===== src/rtl/audio_sigma_delta_dac.sv =====
`timescale 1ns/1ps
// Audio output stage: sample-rate capture, pop-free gain ramp and first-order sigma-delta DAC.
// Optional macro AUDIO_DAC_RAMP_EN enables the gain ramp; without it gain switches 0/256 directly.
module audio_sigma_delta_dac #(
    parameter int SAMPLE_DIV       = 256,
    parameter int RAMP_STEP_CYCLES = 64
) (
    input  logic       i_clk,
    input  logic       i_reset,
    input  logic [8:0] i_sample,
    input  logic       i_mute,
    output logic       o_dac,
    output logic       o_sample_stb,
    output logic [1:0] o_state,
    output logic [8:0] o_gain
);
    typedef enum logic [1:0] {
        MUTED     = 2'd0,
        RAMP_UP   = 2'd1,
        RUN       = 2'd2,
        RAMP_DOWN = 2'd3
    } state_e;

    localparam int               DIV_W    = (SAMPLE_DIV > 1) ? $clog2(SAMPLE_DIV) : 1;
    localparam logic [DIV_W-1:0] DIV_LAST = DIV_W'(SAMPLE_DIV - 1);
    localparam logic [8:0]       GAIN_MAX = 9'd256;

    logic [DIV_W-1:0] div_q, div_d;
    logic [8:0]       held_q, held_d;
    logic             stb_q, stb_d;
    state_e           state_q, state_d;
    logic [8:0]       gain;
    logic [17:0]      product;
    logic [8:0]       scaled_q, scaled_d;
    logic [9:0]       sum;
    logic [8:0]       acc_q, acc_d;
    logic             dac_q, dac_d;

    always_comb begin
        div_d  = div_q + 1'b1;
        held_d = held_q;
        stb_d  = 1'b0;
        if (div_q == DIV_LAST) begin
            div_d  = '0;
            held_d = i_sample;
            stb_d  = 1'b1;
        end
    end

`ifdef AUDIO_DAC_RAMP_EN
    localparam int                RCNT_W    = (RAMP_STEP_CYCLES > 1) ? $clog2(RAMP_STEP_CYCLES) : 1;
    localparam logic [RCNT_W-1:0] RCNT_LAST = RCNT_W'(RAMP_STEP_CYCLES - 1);

    logic [RCNT_W-1:0] rcnt_q, rcnt_d;
    logic [8:0]        gain_q, gain_d;
    logic              step;

    // NOTE: gain_d is assigned before it is tested, so the end-of-ramp check sees this edge's step.
    always_comb begin
        state_d = state_q;
        gain_d  = gain_q;
        step    = (rcnt_q == RCNT_LAST);
        rcnt_d  = step ? '0 : rcnt_q + 1'b1;
        unique case (state_q)
            MUTED: begin
                if (!i_mute) begin
                    state_d = RAMP_UP;
                    rcnt_d  = '0;
                end
            end
            RAMP_UP: begin
                if (i_mute) begin
                    state_d = RAMP_DOWN;
                    rcnt_d  = '0;
                end else begin
                    if (step && gain_q != GAIN_MAX) gain_d = gain_q + 1'b1;
                    if (gain_d == GAIN_MAX) begin
                        state_d = RUN;
                        rcnt_d  = '0;
                    end
                end
            end
            RUN: begin
                if (i_mute) begin
                    state_d = RAMP_DOWN;
                    rcnt_d  = '0;
                end
            end
            RAMP_DOWN: begin
                if (!i_mute) begin
                    state_d = RAMP_UP;
                    rcnt_d  = '0;
                end else begin
                    if (step && gain_q != 9'd0) gain_d = gain_q - 1'b1;
                    if (gain_d == 9'd0) begin
                        state_d = MUTED;
                        rcnt_d  = '0;
                    end
                end
            end
        endcase
    end

    assign gain = gain_q;
`else
    always_comb begin
        state_d = i_mute ? MUTED : RUN;
    end

    assign gain = (state_q == RUN) ? GAIN_MAX : 9'd0;
`endif

    // Gain 256 is unity: the >>8 returns held unchanged, and 511*256>>8 still fits 9 bits.
    assign product  = 18'(held_q) * 18'(gain);
    assign scaled_d = 9'(product >> 8);

    assign sum   = {1'b0, acc_q} + {1'b0, scaled_q};
    assign acc_d = sum[8:0];
    assign dac_d = sum[9];

    always_ff @(posedge i_clk) begin
        if (i_reset) begin
            div_q    <= '0;
            held_q   <= '0;
            stb_q    <= 1'b0;
            state_q  <= MUTED;
            scaled_q <= '0;
            acc_q    <= '0;
            dac_q    <= 1'b0;
`ifdef AUDIO_DAC_RAMP_EN
            rcnt_q   <= '0;
            gain_q   <= '0;
`endif
        end else begin
            div_q    <= div_d;
            held_q   <= held_d;
            stb_q    <= stb_d;
            state_q  <= state_d;
            scaled_q <= scaled_d;
            acc_q    <= acc_d;
            dac_q    <= dac_d;
`ifdef AUDIO_DAC_RAMP_EN
            rcnt_q   <= rcnt_d;
            gain_q   <= gain_d;
`endif
        end
    end

    assign o_dac        = dac_q;
    assign o_sample_stb = stb_q;
    assign o_state      = state_q;
    assign o_gain       = gain;

endmodule


===== config.mk =====
export PLATFORM = asap7
export DESIGN_NAME = audio_sigma_delta_dac
export DESIGN_NICKNAME = d
export VERILOG_FILES = /design/src/rtl/audio_sigma_delta_dac.sv
export SDC_FILE = /design/constraint.sdc
export NUM_CORES = 1
export LEC_CHECK = 0
export ABC_AREA = 1
export BUFFER_PORTS_ARGS = -buffer_cell BUFx2_ASAP7_75t_R
export CORE_MARGIN = 1.5
export CORE_UTILIZATION = 33
export CORNER = BC
export CTS_CLUSTER_SIZE = 10
export DETAILED_ROUTE_END_ITERATION = 8
export HOLD_SLACK_MARGIN = 15.0
export PLACE_DENSITY_LB_ADDON = 0.3
export RECOVER_POWER = 50
export SYNTH_ARGS = -nofsm -noshare
export SYNTH_HDL_FRONTEND = slang
export SYNTH_SLANG_ARGS = --single-unit

===== constraint.sdc =====
# times in ps, capacitances in fF
create_clock -name i_clk -period 215 [get_ports i_clk]
set_clock_uncertainty 15 [all_clocks]
set_input_delay 21.5 -clock i_clk [delete_from_list [all_inputs] [get_ports i_clk]]
set_output_delay 21.5 -clock i_clk [all_outputs]
set_load 5 [all_outputs]

==> reports/qor.yml, run 1 <==
die:
  start_util_pct: 33.9
  rows: 35
  die_y_um: 12.7
  die_area_sq_um: 160
  core_sq_um: 90.8
  io_pins: 25
  die_x_um: 12.7
grt:
  grt_max_degree: 19
  overflow: 0
  grt_usage_pct: 3.51
  grt_pass1_wl_um: 749
  grt_pass1_vias: 1748
power:
  vdd_drop_max_mv: 4.09
  powerDensity_nw_per_um2: 13500
  leakagePower_nw: 22.4
final_layout:
  area_growth_pct: 19.9
  antenna_cells: 0
  fillers: 443
  nets: 304
  final_cell_mix: "BUFx2 (56), DFFHQNx1 (38), INVx1 (35)"
  drive_gt1_share_pct: 35.1
  final_common_cell: "BUFx2"
  layout.cells.non_filler: 361
synth:
  ys_ff_latch: 38
  synthCells: 237
  ys_types: 25
  ys_top_cells_by_area: "DFFHQNx1 (36%), AOI21x1 (7.6%), OAI21x1 (6.8%)"
  synthArstFlopShare_pct: 0
  ys_warn_count: 1
  synth_area_sq_um: 30.7
  yosysSeqAreaShare_pct: 36.0
  ys.flop_type: "DFFHQNx1"
  yosys.area.top_type: "DFFHQNx1"
  synth_top_area_share_pct: 36.0
  avgSynthCellArea_sq_um: 0.130
clock_network:
  clkTransAtPathRegs_ps: 27
  cts_tree: "built"
  cts_root_buf: "BUFx2"
  cts_setup_buffers: 0
  htree_levels: 2
  cts_made_buffers: 5
  cts_buffer_depth: 2
  cts_sinks: 38
  insertion_delay_ps: 39
routing:
  drt_iter0_markers: 30
  viasPerCell: 4.97
  ant_nets: 0
  wl_per_cell_um: 1.18
  drc: 0
  wirelength_um: 427
  drt-pass1-iter-count: 2
  via_count: 1795
worst_setup_path:
  cp-end-kind: "register"
  rr_startpoint: "div_q[0]$_SDFF_PP0_"
  critPathArrivalTime_ps: 226
  critPathRequiredTime_ps: 236
  critPathMaxFanout: 10
  path_class: "reg2reg"
  crit_start: "div_q[0]$_SDFF_PP0_"
  cp-start-kind: "register"
run_status:
  status: "complete, no violations"
timing:
  final_max_slew_viol_count: 0
  tightest_slew_ps: 77.2
  post-route-period-util_pct: 95.0
  period_needed_ps: 204
  timing_hold_violations_final: 0
  fmax_ghz: 4.89
  final-setup-viol-count: 0
  setup_tns_ps: 0
  rsz0062_at_grt: "no"
  relSlewSlack_pct: 75.9
placement:
  placed_cells: 320
  io_buffers: 15
  gp_congestion: 0.524
  hpwl_um: 332
min_path:
  min-delay-start: "i_sample[8]"
  hold_class: "in2reg"
flow_run:
  max_cap_violations: 0
[final timing paths]
kind,endpoint,slack [ps],cells after the start
hold / removal,held_q[8]$_SDFFE_PP0P_,18,6
hold reg to reg,scaled_q[5]$_SDFF_PP0_,26,2
setup reg to reg,held_q[6]$_SDFFE_PP0P_,11,9
setup / recovery,held_q[6]$_SDFFE_PP0P_,11,9
[critical path: stages, from the launching register on]
cell	delay, ps
DFFHQNx1	51
NOR2x2	16
NAND2x2	13
NOR2x2	11
NAND2x2	17
NOR3x2	14
BUFx4f	25
NAND3x1	12
BUFx2	16
AOI21x1	6
[synthesized netlist by cell type (5+ instances only)]
cell,number
NOR2x2,9
NAND2x1,17
NAND2x2,5
AOI21x1,20
BUFx2,14
AND2x2,5
NAND3x1,11
OAI21x1,18
OA21x2,6
DFFHQNx1,38
AND3x1,13
XNOR2x2,6
INVx1,35
XOR2x2,5
NOR2x1,23
[where the power goes]
part / total (mW) / internal, mW / switching [mW]
combinational: 0.0414 / 0.0175 / 0.0240
sequential: 0.269 / 0.267 / 0.00220
clock: 0.187 / 0.0991 / 0.0879
[cell type report]
| cell class | count | area (sq um) | share of cell area, % |
|---|---|---|---|
| multi-input combinational | 146 | 16.8 | 45.5 |
| clock buffer | 7 | 0.875 | 2.37 |
| timing repair buffer | 55 | 4.11 | 11.2 |
| inverter | 36 | 1.59 | 4.31 |
| sequential | 38 | 11.1 | 30.1 |
| tap | 70 | 2.04 | 5.54 |
| tie | 9 | 0.394 | 1.07 |
[cell families after synthesis]
group / synth area share [%]
buffers and inverters: 9.25
flip-flops: 36.0
XOR/XNOR: 5.74
adder cells (fa/ha/maj): 1.09
AO/OA/AOI/OAI: 17.3
other: 0.142
AND/OR/NAND/NOR: 30.5
[repair_timing]
item	4_1_cts	5_1_grt
hold endpoints to repair	32	0
resized for setup	0	1
hold buffers	34	0
endpoints found under the setup margin	0	6
[registers in the layout (all words and copies together) (netlist names)]
name          count
acc_q             9
div_q             8
held_q            9
o_state           1
o_dac             1
o_sample_stb      1
scaled_q          9
[per-layer routing]
layer	track usage, %	wire [um]	vias up
M1	-	-	828
M2	7.50	183	907
M3	6.90	207	46
M4	1.32	21	14
M5	1.43	15	0
M6	0	0	0
M7	0	0	-
[through the flow]
step | worst slack (ps) | power [mW] | hold slack [ps] | cell area [sq um] | util (%)
after CTS | 8.29 | 0.503 | 17.4 | 36.9 | 40.6
final | 10.7 | 0.498 | 18.4 | 36.9 | 40.6
after detailed placement | 16.6 | 0.312 | 13.4 | 33.5 | 36.9
after global routing | 0.474 | 0.513 | 16.3 | 36.9 | 40.6
after global placement | 17.7 | 0.312 | 13.4 | 33.5 | 36.9
after floorplan | 26.2 | 0.309 | 1.71 | 31.1 | -
(Power assumes the default switching activity.)
==> run 2, diff against run 1 <==
--- a/config.mk
+++ b/config.mk
@@ -8,7 +8,7 @@
 export ABC_AREA = 1
 export BUFFER_PORTS_ARGS = -buffer_cell BUFx2_ASAP7_75t_R
 export CORE_MARGIN = 1.5
-export CORE_UTILIZATION = 33
+export CORE_UTILIZATION = 50
 export CORNER = BC
 export CTS_CLUSTER_SIZE = 10
 export DETAILED_ROUTE_END_ITERATION = 8
==> run 2 against run 1 <==
Compared with the run above:
- sequential share of layout area grew 0.060 points
- flip-flop and latch count is the same
- global-route usage grew 1.4 points
- cell area shrank 0.20%
- total power grew 8.9%
- count of clock-buffer cells in the layout grew 1
- first-iteration DRC count shrank 13%
- hold slack gained 0.68 ps
- critical path type unchanged
- largest cell class unchanged
- highest routed layer unchanged
==> reports/qor.yml, run 2 (synthesized netlist as in run 1, its figures left out) <==
run_status:
  status: "complete, no violations"
placement:
  postPlaceCellArea_sq_um: 33.1  # -1.2%
  dp_worst_setup_slack_ps: 16.8  # +0.263 ps
  io_buffers: 15  # unchanged
  gp_congestion: 0.495  # -5.5%
  hpwl_um: 326  # -1.9%
  placed_cells: 306  # -4.4%
power:
  power_frac_comb_pct: 7.9  # -0.4 points
  internal-power_mw: 0.421  # +9.8%
  leakagePower_nw: 22.8  # +1.4%
  clockPowerShare_pct: 42.4  # +4.8 points
  p_sw_mw: 0.121  # +6.1%
  powerDensity_nw_per_um2: 14700  # +9.1%
  power_mw: 0.542  # +8.9%
  p_sw_share_pct: 22.3  # -0.59 points
  vdd_drop_max_mv: 4.78  # +17%
  power.share.sequential_pct: 49.7  # -4.4 points
final_layout:
  area_growth_pct: 19.7
  register_area_sq_um: 11.1  # unchanged
  antenna_cells: 0  # unchanged
  multi_input_area_sq_um: 16.8  # unchanged
  fillers: 296  # -33%
  layout.cells.non_filler: 349  # -3.3%
  largest_registers: "acc_q: 9 flops, held_q: 9 flops, scaled_q: 9 flops"
  drive_gt1_share_pct: 35.5  # +0.44 points
  nets: 305  # +0.33%
  fin_area_sq_um: 36.8  # -0.20%
  final_common_cell: "BUFx2"
  fin_util_pct: 62.2  # +22 points
  final_cell_mix: "BUFx2 (55), DFFHQNx1 (38), INVx1 (35)"
clock_network:
  cts_tree: "built"
  cts_root_buf: "BUFx2"
  cts_resized: 0  # unchanged
  clkTransAtPathRegs_ps: 27  # about the same
  cts_sinks: 38  # unchanged
  cts_buffer_depth: 2  # unchanged
  insertion_delay_ps: 40  # about the same
  cts_made_buffers: 5  # unchanged
  htree_levels: 2  # unchanged
routing:
  via_count: 1830  # +1.9%
  viasPerCell: 5.24  # +5.5%
  ant_nets: 0  # unchanged
  drt_iter0_markers: 26  # -13%
  drt-pass1-iter-count: 3  # +1
  wl_per_cell_um: 1.25  # +5.6%
  drc: 0  # unchanged
  wirelength_um: 436  # +2.1%
timing:
  post-route-period-util_pct: 95.7  # +0.71 points
  fin_ws_ps: 9.17  # -1.52 ps
  holdWs_ps: 19.1  # +0.679 ps
  relSlewSlack_pct: 75.0  # -0.92 points
  fmax_ghz: 4.86  # -0.74%
  final_max_slew_viol_count: 0  # unchanged
  rsz0062_at_grt: "no"
  final-setup-viol-count: 0  # unchanged
  setup_tns_ps: 0  # unchanged
  timing_hold_violations_final: 0  # unchanged
  tightest_slew_ps: 80.1  # +2.96 ps
  period_needed_ps: 206  # +1.52 ps
die:
  die_area_sq_um: 118  # -27%
  rows: 28  # -20%
  io_pins: 25  # unchanged
  start_util_pct: 51.9  # +18 points
  die_y_um: 10.8  # -14%
  die_x_um: 10.8  # -14%
  core_sq_um: 59.2  # -35%
worst_setup_path:
  crit_buf_inv: 2  # unchanged
  rrSetupSlack_ps: 9  # -2 ps
  r2r_cells: 9  # unchanged
  slowest_stage: "DFFHQNx1"
  rr_startpoint: "div_q[0]$_SDFF_PP0_"
  slowest_delay_ps: 50  # about the same
  critPathMaxFanout: 10  # unchanged
  crit-reg2reg-capture: "held_q[8]$_SDFFE_PP0P_"
  critPathRequiredTime_ps: 237  # about the same
  cpLargestDelayFamily: "simple AND/OR/NAND/NOR gates"
  worstPathCellList: "NOR2x2, NAND2x2, NOR2x2, NAND2x2, NOR3x2, BUFx3, NAND3x1, BUFx2, AOI21x1"
  cp-end-kind: "register"
  cp-start-kind: "register"
  critPathArrivalTime_ps: 228  # +2 ps
  path_class: "reg2reg"
flow_run:
  max_cap_violations: 0  # unchanged
grt:
  grt_pass1_wl_um: 775  # +3.5%
  grt_usage_pct: 4.96  # +1.4 points
  overflow: 0  # unchanged
  grt_max_degree: 19  # unchanged
  grt_pass1_vias: 1878  # +7.4%
min_path:
  whs_endpoint: "held_q[8]$_SDFFE_PP0P_"
  min-delay-start: "i_sample[8]"
  hold_class: "in2reg"
  whs_path_depth: 6  # unchanged
[run 2: worst register-to-register path: cells and delay by family, from the launching register on]
family	cells	stage delay, ps
AOI/OAI and AO/OA	1	6
buffers and inverters	2	45
DFF	1	50
and+or+nand+nor	6	87
[run 2: power groups by stage]
stage          combinational, mW  sequential, mW  clock, mW
2_1_floorplan             0.0287           0.280          0
3_3_place_gp              0.0320           0.280          0
3_5_place_dp              0.0321           0.280          0
4_1_cts                   0.0418           0.269      0.232
5_1_grt                   0.0448           0.270      0.240
6_report                  0.0429           0.269      0.230
[run 2: repair_timing]
item | CTS | global route
hold buffers | 34 | 0
setup buffers | 0 | 1
hold endpoints to repair | 32 | 0
setup endpoints to repair | 0 | 1
[run 2: worst max path at each step]
stage	start	to	slack (ps)	cells past startpoint
2_1_floorplan	div_q[0]$_SDFF_PP0_	div_q[6]$_SDFF_PP0_	26	7
3_3_place_gp	div_q[0]$_SDFF_PP0_	div_q[7]$_SDFF_PP0_	19	8
3_5_place_dp	div_q[0]$_SDFF_PP0_	div_q[7]$_SDFF_PP0_	17	8
4_1_cts	div_q[0]$_SDFF_PP0_	held_q[8]$_SDFFE_PP0P_	10	9
5_1_grt	div_q[0]$_SDFF_PP0_	held_q[7]$_SDFFE_PP0P_	1	9
6_report	div_q[0]$_SDFF_PP0_	held_q[8]$_SDFFE_PP0P_	9	9
[run 2: layout make-up]
| cell class | count | area share, % |
|---|---|---|
| Multi-Input combinational cell | 146 | 45.6 |
| Sequential cell | 38 | 30.1 |
| Timing Repair Buffer | 56 | 11.3 |
| Tap cell | 56 | 4.44 |
| Inverter | 36 | 4.32 |
| Clock buffer | 8 | 3.13 |
| Tie cell | 9 | 1.07 |
[run 2: per-layer routing]
layer	wire [um]	share of wire, %	vias up	GRT usage [%]
M1	-	-	831	-
M2	170	39	934	9.77
M3	219	50	50	10.1
M4	27	6.2	15	1.89
M5	18	4.1	0	2.33
M6	0	0	0	0
M7	0	0	-	0
==> run 3, diff against run 2 <==
--- a/config.mk
+++ b/config.mk
@@ -7,6 +7,7 @@
 export LEC_CHECK = 0
 export ABC_AREA = 1
 export BUFFER_PORTS_ARGS = -buffer_cell BUFx2_ASAP7_75t_R
+export CORE_ASPECT_RATIO = 1.25
 export CORE_MARGIN = 1.5
 export CORE_UTILIZATION = 50
 export CORNER = BC
==> run 3 against run 2 <==
Compared with the run above:
- via count is 1.1% higher
- critical path depth unchanged
- sequential power barely moved
- register-to-register slack better by 3 ps
- flip-flop and latch count stayed put
- die area rose by 0.25%
- first-iteration DRC count rose by 3.8%
- sequential share of layout area up 0.17 points
- fmax rose by 1.5%
==> reports/qor.yml, run 3 (synthesized netlist as in run 1, its figures left out) <==
final_layout:
  drive_gt1_share_pct: 35.3  # -0.22 points
  layout.cells.non_filler: 356  # +2.0%
  fillers: 306  # +3.4%
  antenna_cells: 0  # unchanged
  largest_registers: "acc_q: 9 flops, held_q: 9 flops, scaled_q: 9 flops"
  area_growth_pct: 19.0
  nets: 304  # -0.33%
  multi_input_area_sq_um: 16.8  # unchanged
  final_common_cell: "BUFx2"
  register_area_sq_um: 11.1  # unchanged
  fin_area_sq_um: 36.6  # -0.55%
  final_cell_mix: "BUFx2 (55), DFFHQNx1 (38), INVx1 (35)"
timing:
  final-setup-viol-count: 0  # unchanged
  timing_hold_violations_final: 0  # unchanged
  relSlewSlack_pct: 74.9  # -0.11 points
  tightest_slew_ps: 80.5  # +0.348 ps
  setup_tns_ps: 0  # unchanged
  post-route-period-util_pct: 94.3  # -1.4 points
  period_needed_ps: 203  # -3.04 ps
  rsz0062_at_grt: "no"
  fmax_ghz: 4.93  # +1.5%
  final_max_slew_viol_count: 0  # unchanged
power:
  p_sw_mw: 0.116  # -4.1%
  clockPowerShare_pct: 35.2  # -7.2 points
  leakagePower_nw: 22.3  # -2.0%
  power_frac_comb_pct: 8.8  # +0.9 points
  internal-power_mw: 0.365  # -13%
  p_sw_share_pct: 24.1  # +1.8 points
  power_mw: 0.481  # -11%
  power.share.sequential_pct: 56.0  # +6.3 points
  powerDensity_nw_per_um2: 13100  # -11%
  vdd_drop_max_mv: 2.87  # -40%
min_path:
  whs_path_depth: 6  # unchanged
  whs_endpoint: "o_state[1]$_SDFF_PP0_"
  min-delay-start: "i_mute"
  hold_class: "in2reg"
die:
  start_util_pct: 51.1  # -0.86 points
  io_pins: 25  # unchanged
  die_area_sq_um: 118  # +0.25%
  core_sq_um: 60.2  # +1.7%
  die_x_um: 10.0  # -7.6%
  die_y_um: 11.8  # +8.5%
  rows: 32  # +14%
worst_setup_path:
  r2r_cells: 9  # unchanged
  cp-end-kind: "register"
  crit_buf_inv: 2  # unchanged
  path_class: "reg2reg"
  critPathRequiredTime_ps: 236  # about the same
  slowest_delay_ps: 48  # -2 ps
  slowest_stage: "DFFHQNx1"
  cpLargestDelayFamily: "simple AND/OR/NAND/NOR gates"
  rrSetupSlack_ps: 12  # +3 ps
  crit-reg2reg-capture: "held_q[6]$_SDFFE_PP0P_"
  cp-start-kind: "register"
  critPathArrivalTime_ps: 224  # -4 ps
  rr_startpoint: "div_q[0]$_SDFF_PP0_"
  worstPathCellList: "NOR2x2, NAND2x2, NOR2x2, NAND2x2, NOR3x2, BUFx3, NAND3x1, BUFx2, AOI21x1"
  critPathMaxFanout: 10  # unchanged
clock_network:
  cts_sinks: 38  # unchanged
  clkTransAtPathRegs_ps: 26  # about the same
  htree_levels: 2  # unchanged
  cts_root_buf: "BUFx2"
  cts_buffer_depth: 2  # unchanged
  cts_made_buffers: 5  # unchanged
  cts_tree: "built"
  cts_resized: 0  # unchanged
  insertion_delay_ps: 39  # about the same
routing:
  wl_per_cell_um: 1.20  # -3.8%
  viasPerCell: 5.20  # -0.84%
  wirelength_um: 428  # -1.8%
  drt_iter0_markers: 27  # +3.8%
  ant_nets: 0  # unchanged
  via_count: 1851  # +1.1%
  drt-pass1-iter-count: 2  # -1
  drc: 0  # unchanged
grt:
  grt_max_degree: 19  # unchanged
  overflow: 0  # unchanged
  grt_pass1_wl_um: 768  # -0.90%
  grt_usage_pct: 4.98  # +0.019 points
  grt_pass1_vias: 1920  # +2.2%
placement:
  placed_cells: 314  # +2.6%
  hpwl_um: 323  # -0.77%
  gp_congestion: 0.517  # +4.5%
  postPlaceCellArea_sq_um: 33.3  # +0.70%
  io_buffers: 15  # unchanged
run_status:
  status: "complete, no violations"
flow_run:
  max_cap_violations: 0  # unchanged
-- run 3: power by group through the flow --
| stage | Sequential, mW | Combinational, mW | Clock (mW) |
|---|---|---|---|
| 2_1_floorplan | 0.280 | 0.0287 | 0 |
| 3_3_place_gp | 0.280 | 0.0319 | 0 |
| 3_5_place_dp | 0.280 | 0.0320 | 0 |
| 4_1_cts | 0.269 | 0.0413 | 0.172 |
| 5_1_grt | 0.269 | 0.0444 | 0.179 |
| 6_report | 0.269 | 0.0424 | 0.169 |
-- run 3: metrics by stage --
stage                     util, %  hold WS [ps]  setup WS (ps)
after detailed placement     55.4          13.5           16.6
after global routing         60.8          17.4           3.07
after global placement       55.4          13.5           18.6
after CTS                    60.7          15.3           9.42
final                        60.8          17.1           12.2
after floorplan                 -          1.71           26.2
-- run 3: worst max-delay path by stage --
| stage | from | slack (ps) | end | cells past startpoint |
|---|---|---|---|---|
| floorplan | div_q[0]$_SDFF_PP0_ | 26 | div_q[6]$_SDFF_PP0_ | 7 |
| global placement | div_q[0]$_SDFF_PP0_ | 19 | div_q[7]$_SDFF_PP0_ | 8 |
| detailed placement | div_q[0]$_SDFF_PP0_ | 17 | div_q[7]$_SDFF_PP0_ | 8 |
| CTS | div_q[0]$_SDFF_PP0_ | 9 | held_q[8]$_SDFFE_PP0P_ | 9 |
| global route | div_q[0]$_SDFF_PP0_ | 3 | held_q[8]$_SDFFE_PP0P_ | 9 |
| finish | div_q[0]$_SDFF_PP0_ | 12 | held_q[6]$_SDFFE_PP0P_ | 9 |
-- run 3: what timing repair did --
| action | in CTS | in global routing |
|---|---|---|
| endpoints found under the hold margin | 32 | 0 |
| hold buffers | 33 | 0 |
| endpoints found under the setup margin | 0 | 4 |
| setup buffers | 0 | 1 |
-- run 3: worst min-delay path: cells and delay by family --
kind / cells / cell delay, ps
buffers and inverters: 5 / 57
AND/OR/NAND/NOR: 1 / 5
-- run 3: layout make-up --
class,count,area share (%)
clock buffers,8,2.15
inverters,36,4.34
multi-input cells,146,45.9
flip-flops and latches,38,30.3
well taps,64,5.10
tie cells,9,1.08
repair buffers,55,11.2
-- run 3: layer usage --
| layer | vias up | track usage [%] | routed length, um |
|---|---|---|---|
| M7 | - | 0 | 0 |
| M6 | 0 | 0 | 0 |
| M5 | 0 | 2.55 | 22 |
| M4 | 16 | 1.56 | 22 |
| M3 | 46 | 11.0 | 228 |
| M2 | 960 | 8.96 | 155 |
| M1 | 829 | - | - |
